This design was run with modified .lib files in place of the original ASAP7 PDK's. Gate delays, capacitances and power were changed (see the excerpt below), so these are not the results of the original ASAP7. The PDK's .lef, .gds and wire RC files are unchanged.

$ cat src/rtl/gradient_seq_pkg.sv
// Shared types and constants for the gradient frame sequencer.
// Holds the FSM encoding, coordinate widths and the pipeline bundle.
package gradient_seq_pkg;

    localparam int COORD_X_W = 10;
    localparam int COORD_Y_W = 9;

    typedef enum logic [1:0] {
        IDLE,
        STREAM,
        DRAIN,
        DONE
    } seq_state_t;

    typedef struct packed {
        logic                 valid;
        logic [COORD_X_W-1:0] x;
        logic [COORD_Y_W-1:0] y;
    } coord_t;

    // Two line buffers plus a small margin for the memory and compute stages.
    function automatic int default_drain(input int width);
        return 2 * width + 8;
    endfunction

endpackage

$ cat src/rtl/pixel_coord_delay.sv
// Delays the issued-read coordinates so they line up with frame-buffer data.
// A flush clears every stage so no stale pixel leaks out after an abort.
module pixel_coord_delay
    import gradient_seq_pkg::*;
#(
    parameter int LATENCY = 1
) (
    input  logic                 clk,
    input  logic                 rst,
    input  logic                 flush_i,
    input  logic                 valid_i,
    input  logic [COORD_X_W-1:0] x_i,
    input  logic [COORD_Y_W-1:0] y_i,
    output logic                 valid_o,
    output logic [COORD_X_W-1:0] x_o,
    output logic [COORD_Y_W-1:0] y_o
);

    coord_t stage_q [LATENCY];
    coord_t in_d;

    always_comb begin
        in_d       = '0;
        in_d.valid = valid_i;
        in_d.x     = x_i;
        in_d.y     = y_i;
    end

    always_ff @(posedge clk) begin
        if (rst || flush_i) begin
            for (int i = 0; i < LATENCY; i++) begin
                stage_q[i] <= '0;
            end
        end else begin
            stage_q[0] <= in_d;
            for (int i = 1; i < LATENCY; i++) begin
                stage_q[i] <= stage_q[i-1];
            end
        end
    end

    assign valid_o = stage_q[LATENCY-1].valid;
    assign x_o     = stage_q[LATENCY-1].x;
    assign y_o     = stage_q[LATENCY-1].y;

endmodule

$ cat src/rtl/gradient_frame_sequencer.sv
// Frame-level raster scan controller with ping-pong bank pointer,
// drain timer, completion pulse and gradient output counting.
module gradient_frame_sequencer
    import gradient_seq_pkg::*;
#(
    parameter int WIDTH        = 320,
    parameter int HEIGHT       = 240,
    parameter int ADDR_WIDTH   = 17,
    parameter int MEM_LATENCY  = 1,
    parameter int DRAIN_CYCLES = default_drain(WIDTH)
) (
    input  logic                  clk,
    input  logic                  rst,
    input  logic                  start,
    input  logic                  abort,
    input  logic                  pixel_en,
    output logic                  rd_en,
    output logic [ADDR_WIDTH-1:0] rd_addr,
    output logic                  curr_bank,
    output logic                  pixel_valid,
    output logic [COORD_X_W-1:0]  pixel_x,
    output logic [COORD_Y_W-1:0]  pixel_y,
    input  logic                  grad_valid,
    output logic                  busy,
    output logic                  done,
    output logic [15:0]           frame_count,
    output logic [ADDR_WIDTH-1:0] grad_count
);

    localparam int DRAIN_W = $clog2(DRAIN_CYCLES + 2);

    localparam logic [COORD_X_W-1:0] X_LAST =
        COORD_X_W'(WIDTH - 1);
    localparam logic [ADDR_WIDTH-1:0] A_LAST =
        ADDR_WIDTH'(WIDTH * HEIGHT - 1);
    localparam logic [DRAIN_W-1:0] DRAIN_LOAD =
        DRAIN_W'(DRAIN_CYCLES);
    localparam logic [DRAIN_W-1:0] DRAIN_ONE =
        DRAIN_W'(1);

    seq_state_t            state_q, state_d;
    logic [ADDR_WIDTH-1:0] addr_q, addr_d;
    logic [COORD_X_W-1:0]  x_q, x_d;
    logic [COORD_Y_W-1:0]  y_q, y_d;
    logic [DRAIN_W-1:0]    drain_q, drain_d;
    logic                  bank_q, bank_d;
    logic [15:0]           fcnt_q, fcnt_d;
    logic [ADDR_WIDTH-1:0] gcnt_q, gcnt_d;
    logic                  issue;
    logic                  kill;

    assign issue = (state_q == STREAM) && pixel_en;
    assign kill  = abort && (state_q != IDLE);

    always_comb begin
        state_d = state_q;
        addr_d  = addr_q;
        x_d     = x_q;
        y_d     = y_q;
        drain_d = drain_q;
        bank_d  = bank_q;
        fcnt_d  = fcnt_q;
        gcnt_d  = gcnt_q;

        if (busy && grad_valid) begin
            gcnt_d = gcnt_q + 1'b1;
        end

        if (kill) begin
            state_d = IDLE;
        end else begin
            case (state_q)
                IDLE: begin
                    if (start && !abort) begin
                        state_d = STREAM;
                        addr_d  = '0;
                        x_d     = '0;
                        y_d     = '0;
                        gcnt_d  = '0;
                    end
                end
                STREAM: begin
                    if (issue) begin
                        addr_d = addr_q + 1'b1;
                        if (x_q == X_LAST) begin
                            x_d = '0;
                            y_d = y_q + 1'b1;
                        end else begin
                            x_d = x_q + 1'b1;
                        end
                        if (addr_q == A_LAST) begin
                            state_d = DRAIN;
                            drain_d = DRAIN_LOAD;
                        end
                    end
                end
                DRAIN: begin
                    // Leave on the last counted drain cycle.
                    if (drain_q <= DRAIN_ONE) begin
                        state_d = DONE;
                    end else begin
                        drain_d = drain_q - 1'b1;
                    end
                end
                DONE: begin
                    state_d = IDLE;
                    bank_d  = ~bank_q;
                    fcnt_d  = fcnt_q + 1'b1;
                end
                default: begin
                    state_d = IDLE;
                end
            endcase
        end
    end

    always_ff @(posedge clk) begin
        if (rst) begin
            state_q <= IDLE;
            addr_q  <= '0;
            x_q     <= '0;
            y_q     <= '0;
            drain_q <= '0;
            bank_q  <= 1'b0;
            fcnt_q  <= '0;
            gcnt_q  <= '0;
        end else begin
            state_q <= state_d;
            addr_q  <= addr_d;
            x_q     <= x_d;
            y_q     <= y_d;
            drain_q <= drain_d;
            bank_q  <= bank_d;
            fcnt_q  <= fcnt_d;
            gcnt_q  <= gcnt_d;
        end
    end

    pixel_coord_delay #(
        .LATENCY (MEM_LATENCY)
    ) u_delay (
        .clk     (clk),
        .rst     (rst),
        .flush_i (kill),
        .valid_i (issue),
        .x_i     (x_q),
        .y_i     (y_q),
        .valid_o (pixel_valid),
        .x_o     (pixel_x),
        .y_o     (pixel_y)
    );

    assign rd_en       = issue;
    assign rd_addr     = addr_q;
    assign curr_bank   = bank_q;
    assign busy        = (state_q != IDLE);
    assign done        = (state_q == DONE);
    assign frame_count = fcnt_q;
    assign grad_count  = gcnt_q;

endmodule

$ cat config.mk
export PLATFORM = asap7
export DESIGN_NAME = gradient_frame_sequencer
export DESIGN_NICKNAME = d
export VERILOG_FILES = /design/src/rtl/gradient_seq_pkg.sv /design/src/rtl/pixel_coord_delay.sv /design/src/rtl/gradient_frame_sequencer.sv
export SDC_FILE = /design/constraint.sdc
export NUM_CORES = 1
export LEC_CHECK = 0
export ABC_AREA = 1
export BUFFER_PORTS_ARGS = -buffer_cell BUFx2_ASAP7_75t_R
export CAP_MARGIN = 40
export CORE_ASPECT_RATIO = 1.1
export CORE_MARGIN = 1
export CORE_UTILIZATION = 40
export CORNER = TC
export CTS_CLUSTER_DIAMETER = 15
export DETAILED_ROUTE_END_ITERATION = 10
export SYNTH_ARGS = -nofsm -noshare
export SYNTH_HDL_FRONTEND = slang
export SYNTH_SLANG_ARGS = --single-unit
export TC_NLDM_LIB_FILES = /design/modified/asap7sc7p5t_AO_RVT_TT_nldm_211120.lib /design/modified/asap7sc7p5t_INVBUF_RVT_TT_nldm_220122.lib /design/modified/asap7sc7p5t_OA_RVT_TT_nldm_211120.lib /design/modified/asap7sc7p5t_SIMPLE_RVT_TT_nldm_211120.lib /design/modified/asap7sc7p5t_SEQ_RVT_TT_nldm_220123.lib
export TNS_END_PERCENT = 5
$ cat constraint.sdc
# times in ps, capacitances in fF
create_clock -name clk -period 290 [get_ports clk]
set_input_delay 58 -clock clk [delete_from_list [all_inputs] [get_ports clk]]
set_output_delay 58 -clock clk [all_outputs]
set_load 3 [all_outputs]
$ cat asap7_excerpts/config.mk
# From asap7/config.mk (excerpt)
# A value set with ?= is a default, which the design's own settings replace.
export DONT_USE_CELLS          = *x1p*_ASAP7* *xp*_ASAP7*
export DONT_USE_CELLS          += SDF* ICG*
export IO_PLACER_H             ?= M4
export IO_PLACER_V             ?= M5
export MIN_ROUTING_LAYER       ?= M2
export MIN_CLK_ROUTING_LAYER   ?= M4
export MAX_ROUTING_LAYER       ?= M7
$ cat asap7_excerpts/tech.lef
# From asap7/lef/asap7_tech_1x_201209.lef (excerpt)
LAYER M1
  TYPE ROUTING ;
  DIRECTION VERTICAL ;
  PITCH 0.036 ;
  WIDTH 0.018 ;
END M1
LAYER M2
  TYPE ROUTING ;
  DIRECTION HORIZONTAL ;
  WIDTH 0.018 ;
  PITCH 0.045 0.036 ;
END M2
LAYER M3
  TYPE ROUTING ;
  DIRECTION VERTICAL ;
  PITCH 0.036 ;
  WIDTH 0.018 ;
END M3
LAYER M4
  TYPE ROUTING ;
  DIRECTION HORIZONTAL ;
  PITCH 0.048 ;
  WIDTH 0.024 ;
END M4
LAYER M5
  TYPE ROUTING ;
  DIRECTION VERTICAL ;
  PITCH 0.048 ;
  WIDTH 0.024 ;
END M5
LAYER M6
  TYPE ROUTING ;
  DIRECTION HORIZONTAL ;
  PITCH 0.064 ;
  WIDTH 0.032 ;
END M6
LAYER M7
  TYPE ROUTING ;
  DIRECTION VERTICAL ;
  PITCH 0.064 ;
  WIDTH 0.032 ;
  TYPE ROUTING ;
  DIRECTION VERTICAL ;
END M7
# From asap7/lef/asap7sc7p5t_28_R_1x_220121a.lef (excerpt)
SITE asap7sc7p5t
  CLASS CORE ;
  SIZE 0.054 BY 0.270 ;
END asap7sc7p5t
$ cat asap7_excerpts/setRC.tcl
# From asap7/setRC.tcl (excerpt)
# kohm/um and fF/um, for estimates until the routed wires are extracted.
set_layer_rc -layer M2 -resistance 4.62311E-02 -capacitance 1.84542E-01
set_layer_rc -layer M3 -resistance 3.63251E-02 -capacitance 1.53955E-01
set_layer_rc -layer M4 -resistance 2.03083E-02 -capacitance 1.89434E-01
set_layer_rc -layer M5 -resistance 1.93005E-02 -capacitance 1.71593E-01
set_layer_rc -layer M6 -resistance 1.18619E-02 -capacitance 1.76146E-01
set_layer_rc -layer M7 -resistance 1.25311E-02 -capacitance 1.47030E-01
set_wire_rc -signal -resistance 3.23151E-02 -capacitance 1.73323E-01
set_wire_rc -clock -resistance 5.13971E-02 -capacitance 1.44549E-01
$ cat asap7_excerpts/modified/cells.lib
/* modified .lib: these are not the original PDK's values */
/* An excerpt, not the whole library; the values are the modified ones that the flow read. It holds,
   for a selection of cell families, the type with the most instances after synthesis (run 1). It
   also covers part of the worst setup path after layout (run 1). Some of that path's arcs have
   their delay table, with only the index points near the path's slews and loads. The other tables
   are samples, cut to their first index points. All files have the units and conditions of the
   first. Other cells, attributes and tables are omitted. */
/* /design/modified/asap7sc7p5t_AO_RVT_TT_nldm_211120.lib (modified) */
library (asap7sc7p5t_AO_RVT_TT_nldm_211120) {
  delay_model : table_lookup;
  capacitive_load_unit (1,ff);
  leakage_power_unit : "1pW";
  time_unit : "1ps";
  voltage_unit : "1V";
  nom_voltage : 0.7;
  lu_table_template (delay_template_7x7_x1) {
    variable_1 : input_net_transition;
    variable_2 : total_output_net_capacitance;
  }
  cell (AOI21x1_ASAP7_75t_R) {
    area : 0.11664;
    leakage_power () {
      value : 147.272;
    }
    pin (Y) {
      direction : output;
      function : "(!A1 * !B) + (!A2 * !B)";
      timing () {
        related_pin : "A1";
        timing_sense : negative_unate;
        timing_type : combinational;
        cell_rise (delay_template_7x7_x1) {
          index_1 ("5, 10");
          index_2 ("0.36, 0.72");
          values ( \
            "7.15487, 8.49292", \
            "8.24699, 9.57235" \
          );
        }
      }
    }
    pin (A1) {
      direction : input;
      capacitance : 0.934517;
    }
    pin (A2) {
      direction : input;
      capacitance : 0.809163;
    }
    pin (B) {
      direction : input;
      capacitance : 0.952871;
    }
  }
}
/* /design/modified/asap7sc7p5t_INVBUF_RVT_TT_nldm_220122.lib (modified) */
library (asap7sc7p5t_INVBUF_RVT_TT_nldm_211120) {
  lu_table_template (delay_template_7x7_x1) {
    variable_1 : input_net_transition;
    variable_2 : total_output_net_capacitance;
  }
  cell (BUFx2_ASAP7_75t_R) {
    area : 0.0729;
    leakage_power () {
      value : 155.526;
    }
    pin (Y) {
      direction : output;
      function : "A";
    }
    pin (A) {
      direction : input;
      capacitance : 0.432766;
    }
  }
  cell (BUFx6f_ASAP7_75t_R) {
    area : 0.1458;
    pin (Y) {
      direction : output;
      function : "A";
      timing () {
        related_pin : "A";
        timing_sense : positive_unate;
        timing_type : combinational;
        cell_rise (delay_template_7x7_x1) {
          index_1 ("20, 40");
          index_2 ("2.88, 5.76");
          values ( \
            "20.7118, 23.2388", \
            "25.9458, 28.5502" \
          );
        }
        cell_fall (delay_template_7x7_x1) {
          index_1 ("20, 40, 80");
          index_2 ("2.88, 5.76");
          values ( \
            "22.3234, 24.6528", \
            "28.6374, 31.0824", \
            "37.3574, 40.019" \
          );
        }
      }
    }
    pin (A) {
      direction : input;
      capacitance : 0.974325;
    }
  }
  cell (INVx1_ASAP7_75t_R) {
    area : 0.04374;
    leakage_power () {
      value : 78.7846;
    }
    pin (Y) {
      direction : output;
      function : "!A";
      timing () {
        related_pin : "A";
        timing_sense : negative_unate;
        timing_type : combinational;
        cell_rise (delay_template_7x7_x1) {
          index_1 ("5, 10, 20");
          index_2 ("0.72, 1.44");
          values ( \
            "8.56487, 12.2032", \
            "10.7872, 14.4037", \
            "14.3756, 18.9331" \
          );
        }
      }
    }
    pin (A) {
      direction : input;
      capacitance : 0.452547;
    }
  }
}
/* /design/modified/asap7sc7p5t_OA_RVT_TT_nldm_211120.lib (modified) */
library (asap7sc7p5t_OA_RVT_TT_nldm_211120) {
  lu_table_template (delay_template_7x7_x1) {
    variable_1 : input_net_transition;
    variable_2 : total_output_net_capacitance;
  }
  cell (OA21x2_ASAP7_75t_R) {
    area : 0.10206;
    leakage_power () {
      value : 241.838;
    }
    pin (Y) {
      direction : output;
      function : "(A1 * B) + (A2 * B)";
      timing () {
        related_pin : "A1";
        timing_sense : positive_unate;
        timing_type : combinational;
        cell_rise (delay_template_7x7_x1) {
          index_1 ("5, 10");
          index_2 ("1.44, 2.88");
          values ( \
            "20.8246, 24.4656", \
            "22.3261, 25.9646" \
          );
        }
      }
    }
    pin (A1) {
      direction : input;
      capacitance : 0.549137;
    }
    pin (A2) {
      direction : input;
      capacitance : 0.579042;
    }
    pin (B) {
      direction : input;
      capacitance : 0.566927;
    }
  }
}
/* /design/modified/asap7sc7p5t_SIMPLE_RVT_TT_nldm_211120.lib (modified) */
library (asap7sc7p5t_SIMPLE_RVT_TT_nldm_211120) {
  lu_table_template (delay_template_7x7_x1) {
    variable_1 : input_net_transition;
    variable_2 : total_output_net_capacitance;
  }
  power_lut_template (power_template_7x7_x1) {
    variable_1 : input_transition_time;
    variable_2 : total_output_net_capacitance;
  }
  cell (AND3x1_ASAP7_75t_R) {
    area : 0.08748;
    leakage_power () {
      value : 125.95;
    }
    pin (Y) {
      direction : output;
      function : "(A * B * C)";
      timing () {
        related_pin : "A";
        timing_sense : positive_unate;
        timing_type : combinational;
        cell_rise (delay_template_7x7_x1) {
          index_1 ("5, 10");
          index_2 ("0.72, 1.44, 2.88");
          values ( \
            "27.16, 31.8501, 39.8712", \
            "28.7668, 33.5156, 41.4445" \
          );
        }
      }
    }
    pin (A) {
      direction : input;
      capacitance : 0.613345;
    }
    pin (B) {
      direction : input;
      capacitance : 0.575136;
    }
    pin (C) {
      direction : input;
      capacitance : 0.574382;
    }
  }
  cell (NAND2x1_ASAP7_75t_R) {
    area : 0.08748;
    leakage_power () {
      value : 96.7096;
    }
    pin (Y) {
      direction : output;
      function : "(!A) + (!B)";
      internal_power () {
        related_pin : "B";
        rise_power (power_template_7x7_x1) {
          index_1 ("5, 10");
          index_2 ("0.72, 1.44, 2.88");
          values ( \
            "0.230735, 0.239914, 0.247347", \
            "0.221658, 0.228849, 0.237167" \
          );
        }
      }
    }
    pin (A) {
      direction : input;
      capacitance : 0.70303;
    }
    pin (B) {
      direction : input;
      capacitance : 0.703135;
    }
  }
  cell (NAND2x2_ASAP7_75t_R) {
    area : 0.1458;
    pin (Y) {
      direction : output;
      function : "(!A) + (!B)";
      timing () {
        related_pin : "B";
        timing_sense : negative_unate;
        timing_type : combinational;
        cell_rise (delay_template_7x7_x1) {
          index_1 ("5, 10, 20");
          index_2 ("1.44, 2.88, 5.76");
          values ( \
            "6.24768, 8.49537, 12.8344", \
            "7.51535, 9.74236, 14.0324", \
            "9.81908, 12.3511, 16.645" \
          );
        }
      }
    }
    pin (A) {
      direction : input;
      capacitance : 1.36466;
    }
    pin (B) {
      direction : input;
      capacitance : 1.44806;
    }
  }
  cell (NOR2x1_ASAP7_75t_R) {
    area : 0.08748;
    leakage_power () {
      value : 80.4215;
    }
    pin (Y) {
      direction : output;
      function : "(!A * !B)";
      timing () {
        related_pin : "A";
        timing_sense : negative_unate;
        timing_type : combinational;
        cell_rise (delay_template_7x7_x1) {
          index_1 ("5, 10");
          index_2 ("0.72, 1.44, 2.88");
          values ( \
            "7.69181, 10.017, 14.5977", \
            "8.93795, 11.2815, 15.886" \
          );
        }
      }
      internal_power () {
        related_pin : "B";
        rise_power (power_template_7x7_x1) {
          index_1 ("5, 10, 20");
          index_2 ("0.72, 1.44");
          values ( \
            "0.264574, 0.269759", \
            "0.256186, 0.264164", \
            "0.250427, 0.254678" \
          );
        }
      }
    }
    pin (A) {
      direction : input;
      capacitance : 0.991346;
    }
    pin (B) {
      direction : input;
      capacitance : 1.00701;
    }
  }
  cell (OR3x1_ASAP7_75t_R) {
    area : 0.08748;
    leakage_power () {
      value : 110.641;
    }
    pin (Y) {
      direction : output;
      function : "(A) + (B) + (C)";
      timing () {
        related_pin : "A";
        timing_sense : positive_unate;
        timing_type : combinational;
        cell_rise (delay_template_7x7_x1) {
          index_1 ("5, 10");
          index_2 ("0.72, 1.44, 2.88");
          values ( \
            "11.442, 14.0739, 19.0754", \
            "12.8831, 15.51, 20.5194" \
          );
        }
      }
    }
    pin (A) {
      direction : input;
      capacitance : 0.414056;
    }
    pin (B) {
      direction : input;
      capacitance : 0.387143;
    }
    pin (C) {
      direction : input;
      capacitance : 0.387344;
    }
  }
  cell (XOR2x2_ASAP7_75t_R) {
    area : 0.16038;
    leakage_power () {
      value : 320.655;
    }
    pin (Y) {
      direction : output;
      function : "(A * !B) + (!A * B)";
      timing () {
        related_pin : "A";
        timing_sense : positive_unate;
        timing_type : combinational;
        when : "!B";
        cell_rise (delay_template_7x7_x1) {
          index_1 ("5, 10");
          index_2 ("1.44, 2.88, 5.76");
          values ( \
            "19.7097, 23.0524, 28.7812", \
            "20.7419, 24.0823, 29.811" \
          );
        }
      }
    }
    pin (A) {
      direction : input;
      capacitance : 0.994504;
    }
    pin (B) {
      direction : input;
      capacitance : 1.04979;
    }
  }
}
/* /design/modified/asap7sc7p5t_SEQ_RVT_TT_nldm_220123.lib (modified) */
library (asap7sc7p5t_SEQ_RVT_TT_nldm_220123) {
  lu_table_template (delay_template_7x7) {
    variable_1 : input_net_transition;
    variable_2 : total_output_net_capacitance;
  }
  power_lut_template (passive_power_template_7x1) {
    variable_1 : input_transition_time;
  }
  cell (DFFHQNx1_ASAP7_75t_R) {
    area : 0.2916;
    leakage_power () {
      value : 291.766;
    }
    pin (QN) {
      direction : output;
      function : "IQN";
    }
    pin (CLK) {
      direction : input;
      capacitance : 0.436757;
      internal_power () {
        when : "(!D * !QN)";
        fall_power (passive_power_template_7x1) {
          index_1 ("5, 10, 20");
          values ( \
            "0.510715, 0.50766, 0.50241" \
          );
        }
      }
    }
    pin (D) {
      direction : input;
      capacitance : 0.514116;
    }
    ff (IQN,IQNN) {
      clocked_on : "CLK";
      next_state : "!D";
    }
  }
  cell (DFFHQNx2_ASAP7_75t_R) {
    area : 0.30618;
    pin (QN) {
      direction : output;
      function : "IQN";
      timing () {
        related_pin : "CLK";
        timing_sense : non_unate;
        timing_type : rising_edge;
        cell_fall (delay_template_7x7) {
          index_1 ("20, 40, 80");
          index_2 ("2.88, 5.76");
          values ( \
            "87.1063, 99.1296", \
            "94.3496, 106.378", \
            "104.353, 116.383" \
          );
        }
      }
    }
    pin (CLK) {
      direction : input;
      capacitance : 0.43687;
    }
    pin (D) {
      direction : input;
      capacitance : 0.514307;
    }
    ff (IQN,IQNN) {
      clocked_on : "CLK";
      next_state : "!D";
    }
  }
}
(results with the modified .lib)
* Cells and area after synthesis (run 1), for the excerpt's cell types
** Cells by type
- NAND2x1 :: count 153, area of all instances 13.384 µm²
- INVx1 :: count 113, area of all instances 4.943 µm²
- DFFHQNx1 :: count 102, area of all instances 29.743 µm²
- NOR2x1 :: count 96, area of all instances 8.398 µm²
- AOI21x1 :: count 54, area of all instances 6.299 µm²
- BUFx2 :: count 14, area of all instances 1.021 µm²
- XOR2x2 :: count 11, area of all instances 1.764 µm²
- OA21x2 :: count 10, area of all instances 1.021 µm²
- AND3x1 :: count 7, area of all instances 0.612 µm²
- OR3x1 :: count 7, area of all instances 0.612 µm²
- NAND2x2 :: count 6, area of all instances 0.875 µm²
- BUFx6f :: count 3, area of all instances 0.437 µm²
- other types (20) :: count 108, area of all instances 13.909 µm²
- all cells :: count 684, area of all instances 83.019 µm²

* Slew, load and delay along the final worst setup path (run 1)
Loads are pin plus wire capacitance. Wire resistance can move a delay away from a plain table lookup.
** Launch
- Kind :: register to output
- Clock arrival at the launching flip-flop :: 69.2 ps
** Arcs
- DFFHQNx2 :: pins CLK to QN, edge in and out rise to fall, wire delay to the input 0.0 ps, slew at the input 32.8 ps, fanout 2, load 3.11 fF, cell delay 92.6 ps, arrival at the output 161.8 ps
- BUFx6f :: pins A to Y, edge in and out fall to fall, wire delay to the input 0.2 ps, slew at the input 40.0 ps, fanout 4, load 5.39 fF, cell delay 30.5 ps, arrival at the output 192.5 ps
- NAND2x2 :: pins B to Y, edge in and out fall to rise, wire delay to the input 0.8 ps, slew at the input 13.1 ps, fanout 5, load 5.74 fF, cell delay 13.9 ps, arrival at the output 207.2 ps
- BUFx6f :: pins A to Y, edge in and out rise to rise, wire delay to the input 2.0 ps, slew at the input 25.4 ps, fanout 1, load 3.14 fF, cell delay 22.3 ps, arrival at the output 231.5 ps
** At the end point
- Arrival :: 231.8 ps
- Data required time :: 232.0 ps
- Setup slack :: 0.2 ps

(results with the modified .lib)
==> reports/metrics.cfg, run 1 <==
[grt]
m4_usage_pct=2.34
m2_usage_pct=14.3
grt_pass1_vias=5213
grtUsageTotal_pct=6.57
grt_overflow=0
grt_max_degree=31
grt.m3_usage_pct=13.6
grt-busiest-layer=M2
grt_pass1_wl_mm=2.35

[synthesis]
yosysSeqAreaShare_pct=35.8
avgSynthCellArea_sq_um=0.121
netlist_area_sq_um=83.0
syn_inst=684
yosysWarnings=1
synth_cell_types=32
synth_seq_cells=102
synth_nets=690

[timing]
slew_violations=0
period_share_pct=99.9
finalHoldViolations=0
hold_ws_ps=5.37
fmax_mhz=3450
rsz0062_at_grt=true
maxSlewHeadroom_pct=63.6
setup-violations-final=0
period_needed_ps=290
tightest_slew_ps=116
finClkSkew_ps=6.13

[critical_path]
r2r_slack_ps=10
worst_r2r_path_depth=8
worstPathBufferInverterCount=2
endpoint=busy
crit_arrival_ps=232
critical_path.max_stage_delay_ps=93
path_class=reg2out
cp_num_cells=3
regToRegEndpoint=rd_addr[12]
crit_fanout=5
reg2reg_from=state_q[0]
slowest_stage=DFFHQNx2
end_kind=output pin
crit_start=state_q[0]
cp_common_cell=BUFx6f
cp_top_family=flip-flops
path_cells=BUFx6f -> NAND2x2 -> BUFx6f
start_kind=register
required_ps=232

[cts]
holdBufCountCts=0
htree_levels=3
cts_buffers=9
cts_max_path_buffers=2
clock-sinks=102
clk_latency_ps=71
root_buffer=BUFx4
cts.reportedPaths.clkPinSlew_ps=36
cts_tree=built

[place]
dp_hpwl_mm=1.08
place_inst=867
routabilityCongestion=0.522
io_buffers=79
placed_cell_area_sq_um=91.6

[cells_and_area]
stdcell_count=891
mostFrequentLayoutCells=NAND2x1, INVx1, DFFHQNx1
area_delta_synth_final_pct=15.1
diodes=0
drive_above_1_share_pct=23.3
regArea_sq_um=29.8
stdcell_area_sq_um=95.6
nNetsFinal=782
layout_commonest_cell=NAND2x1
fillers=1091
multiInputGateArea_sq_um=45.9

[job]
drv_cap=0

[power]
vdd_drop_max_mv=3.34
p_per_area_nw_per_um2=10200
p_leak_nw=101

[drt]
drc=0
dr.first_iter.drc_count=100
dr.pass1.iters=3
dr_total_vias=5237
drt-total-wl_mm=1.40
antenna_left=0
avgViaCountPerCell=5.88
routedWlPerCell_um=1.57

[floorplan]
ioPinCount=80
fp.dieArea_sq_um=269
die-height_um=17.1
rows=55
core_sq_um=203
initial_core_util_pct=40.9
die_w_um=15.7

[status]
status=finished clean

[hold_path]
hold_class=in2reg

[metrics by stage]
stage	TNS (ps)	power [mW]	setup slack [ps]	utilization, %
3_5_place_dp	0	0.772	10.7	45.1
2_1_floorplan	0	0.731	28.1	-
3_3_place_gp	0	0.768	14.9	45.1
4_1_cts	-16.2	0.973	-8.28	46.7
5_1_grt	-25.0	1.02	-9.34	47.1
6_report	0	0.978	0.175	47.1
[cell families (layout without fill, tap and decap cells)]
logic type,count (synthesis),in the layout,synth area share (%)
flops,102,102,35.8
compound gates,100,100,13.6
buf+inv,144,241,9.15
xor+xnor,11,11,2.13
simple gates,327,327,39.3
[worst min-delay path by stage]
stage / startpoint / endpoint / slack, ps / cells after the start
final: grad_valid / grad_count[1] / 5 / 4
after global routing: grad_valid / grad_count[1] / 3 / 4
after CTS: grad_valid / grad_count[1] / 5 / 4
after detailed placement: grad_count[15] / grad_count[15] / 61 / 1
after global placement: grad_count[15] / grad_count[15] / 60 / 1
after floorplan: grad_count[15] / grad_count[15] / 59 / 1
[layout make-up]
cell class                      instances  share of cell area (%)
Multi-Input combinational cell        438                    48.0
Tap cell                              110                    3.36
Clock inverter                          7                    1.65
Clock buffer                            9                   0.961
Timing Repair Buffer                  103                    8.86
Inverter                              122                    6.07
Sequential cell                       102                    31.1
[power breakdown]
| group | internal, mW | switching, mW |
|---|---|---|
| Sequential | 0.396 | 0.0124 |
| Combinational | 0.125 | 0.248 |
| Clock | 0.0515 | 0.145 |
[Yosys cell counts (all sizes together)]
| cell | number | area [sq um] |
|---|---|---|
| OAI21 | 9 | 1.05 |
| AOI21 | 54 | 6.30 |
| OA21 | 10 | 1.02 |
| AOI211 | 4 | 0.700 |
| OA211 | 2 | 0.233 |
| NAND2 | 159 | 14.3 |
| AND2 | 4 | 0.350 |
| AOI221 | 1 | 0.204 |
| OR4 | 3 | 0.306 |
| BUF | 22 | 1.92 |
| XOR2 | 11 | 1.76 |
| AO21 | 20 | 1.75 |
| OR3 | 7 | 0.612 |
| DFFHQN | 102 | 29.7 |
| NOR2 | 101 | 9.13 |
| AND3 | 8 | 0.714 |
| INV | 122 | 5.67 |
| NAND3 | 34 | 5.72 |
| NOR3 | 8 | 1.28 |
| OR2 | 3 | 0.292 |
[worst min-delay path, cell delays in order]
cell and delay, ps:
BUFx2 15, NAND2x2 8, NOR2x2 11, NOR2x1 10
[registers in the layout, indices dropped and copies added, names as in the netlist]
register         cells
state_q              2
u_delay.stage_q     20
x_q                 10
rd_addr             17
curr_bank            1
frame_count         16
y_q                  9
grad_count          17
drain_q             10
[routing by layer]
| layer | part of all wire (%) | wire, um |
|---|---|---|
| M5 | 2.4 | 33 |
| M7 | 0 | 0 |
| M3 | 50 | 693 |
| M6 | 0 | 0 |
| M2 | 40 | 566 |
| M4 | 7.5 | 105 |
[timing repair]
item,4_1_cts,5_1_grt
gates resized for setup,17,11
gates cloned,0,0
pin swaps,0,1
setup buffers,3,5
endpoints found under the setup margin,7,13
(Power assumes the default switching activity.)
==> run 2, diff against run 1 <==
--- a/config.mk
+++ b/config.mk
@@ -14,6 +14,7 @@
 export CORNER = TC
 export CTS_CLUSTER_DIAMETER = 15
 export DETAILED_ROUTE_END_ITERATION = 10
+export PLACE_DENSITY = 0.62
 export SYNTH_ARGS = -nofsm -noshare
 export SYNTH_HDL_FRONTEND = slang
 export SYNTH_SLANG_ARGS = --single-unit
(results with the modified .lib)
==> run 2 against run 1 <==
  * Critical path depth unchanged
  * Via count rose by 1.2%
  * Largest power group unchanged
  * Largest cell class unchanged
  * Flip-flop and latch count stayed put
  * Power decreased by 0.71%
==> reports/metrics.cfg, run 2 (same netlist as run 1, synthesis figures left out) <==
[timing]
tightest_slew_ps=101
rsz0062_at_grt=true
setup-violations-final=0
period_needed_ps=288
slew_violations=0
fmax_mhz=3480
period_share_pct=99.2
maxSlewHeadroom_pct=68.4
setup_tns_ps=0
finalHoldViolations=0
finClkSkew_ps=4.82

[critical_path]
end_kind=output pin
start_kind=register
reg2reg_from=state_q[0]
worstPathBufferInverterCount=2
required_ps=232
crit_arrival_ps=230
path_class=reg2out
path_cells=BUFx6f -> NAND2x2 -> BUFx6f
cp_top_family=flip-flops
crit_start=state_q[0]
cp_common_cell=BUFx6f
critical_path.max_stage_delay_ps=92
slowest_stage=DFFHQNx2
crit_fanout=5

[cells_and_area]
top_register=u_delay.stage_q
largest_register_ff_count=20
layout_commonest_cell=NAND2x1
nNetsFinal=784
fillers=1073
post-route-util_pct=46.9
diodes=0
drive_above_1_share_pct=23.2
regArea_sq_um=29.8
area_delta_synth_final_pct=14.7
multiInputGateArea_sq_um=45.8
mostFrequentLayoutCells=NAND2x1, INVx1, DFFHQNx1
stdcell_area_sq_um=95.2

[drt]
avgViaCountPerCell=5.93
dr_total_vias=5298
drc=0
routedWlPerCell_um=1.59
drt-total-wl_mm=1.42
dr.first_iter.drc_count=76
antenna_left=0
dr.pass1.iters=4

[grt]
grt_pass1_vias=5267
grtUsageTotal_pct=6.67
grt_max_degree=27
grt_overflow=0
grt_pass1_wl_mm=2.38

[cts]
cts_buffers=9
htree_levels=3
clk_latency_ps=69
cts.reportedPaths.clkPinSlew_ps=32
cts_tree=built
clock-sinks=102
cts_max_path_buffers=2
root_buffer=BUFx4

[place]
placed_cell_area_sq_um=91.6
io_buffers=79
dp_hpwl_mm=1.10
routabilityCongestion=0.528

[floorplan]
rows=55
die-height_um=17.1
core_sq_um=203
ioPinCount=80
die_w_um=15.7
initial_core_util_pct=40.9
fp.dieArea_sq_um=269

[power]
p_per_area_nw_per_um2=10200
vdd_drop_max_mv=3.32
p_leak_nw=101

[hold_path]
hp-start=rst
hold_class=in2reg

[status]
status=finished clean

[job]
drv_cap=0

[run 2: stage by stage]
step	setup WS (ps)	hold slack, ps	power, mW	instances
floorplan	28.1	58.7	0.731	684
finish	2.34	5.76	0.971	893
global route	-8.46	2.87	1.01	893
global placement	14.2	60.1	0.768	868
CTS	-5.85	2.75	0.972	888
detailed placement	9.70	61.5	0.772	868
[run 2: power by group]
group | total, mW | leakage [nW] | internal, mW | switching, mW
sequential | 0.408 | 28.4 | 0.396 | 0.0125
clock | 0.194 | 2.67 | 0.0528 | 0.141
combinational | 0.369 | 69.7 | 0.122 | 0.247
[run 2: cell type report]
class,instances,area share (%)
clock buffer,10,1.07
clock inverter,6,1.10
inverter,122,6.08
multi-input combinational,438,48.1
sequential,102,31.3
tap,110,3.37
timing repair buffer,105,9.03
[run 2: repair_timing]
item	4_1_cts	5_1_grt
hold buffers	0	0
pin swaps	0	1
setup buffers	4	5
setup endpoints to repair	7	11
gates resized for setup	17	10
[run 2: metal layers]
layer	vias to the layer above	global-route usage [%]	routed length, um
M5	0	2.33	45
M7	-	0	0
M6	0	0	0
M3	191	13.5	698
M1	2268	-	-
M4	49	2.18	104
M2	2790	14.5	571
[run 2: path summary, 6_finish.rpt]
kind	end	slack, ps	cells after the start
max reg2reg	y_q[7]	10	9
min	rd_addr[13]	6	2
min reg2reg	u_delay.stage_q[0][6]	56	1
max	busy	2	3
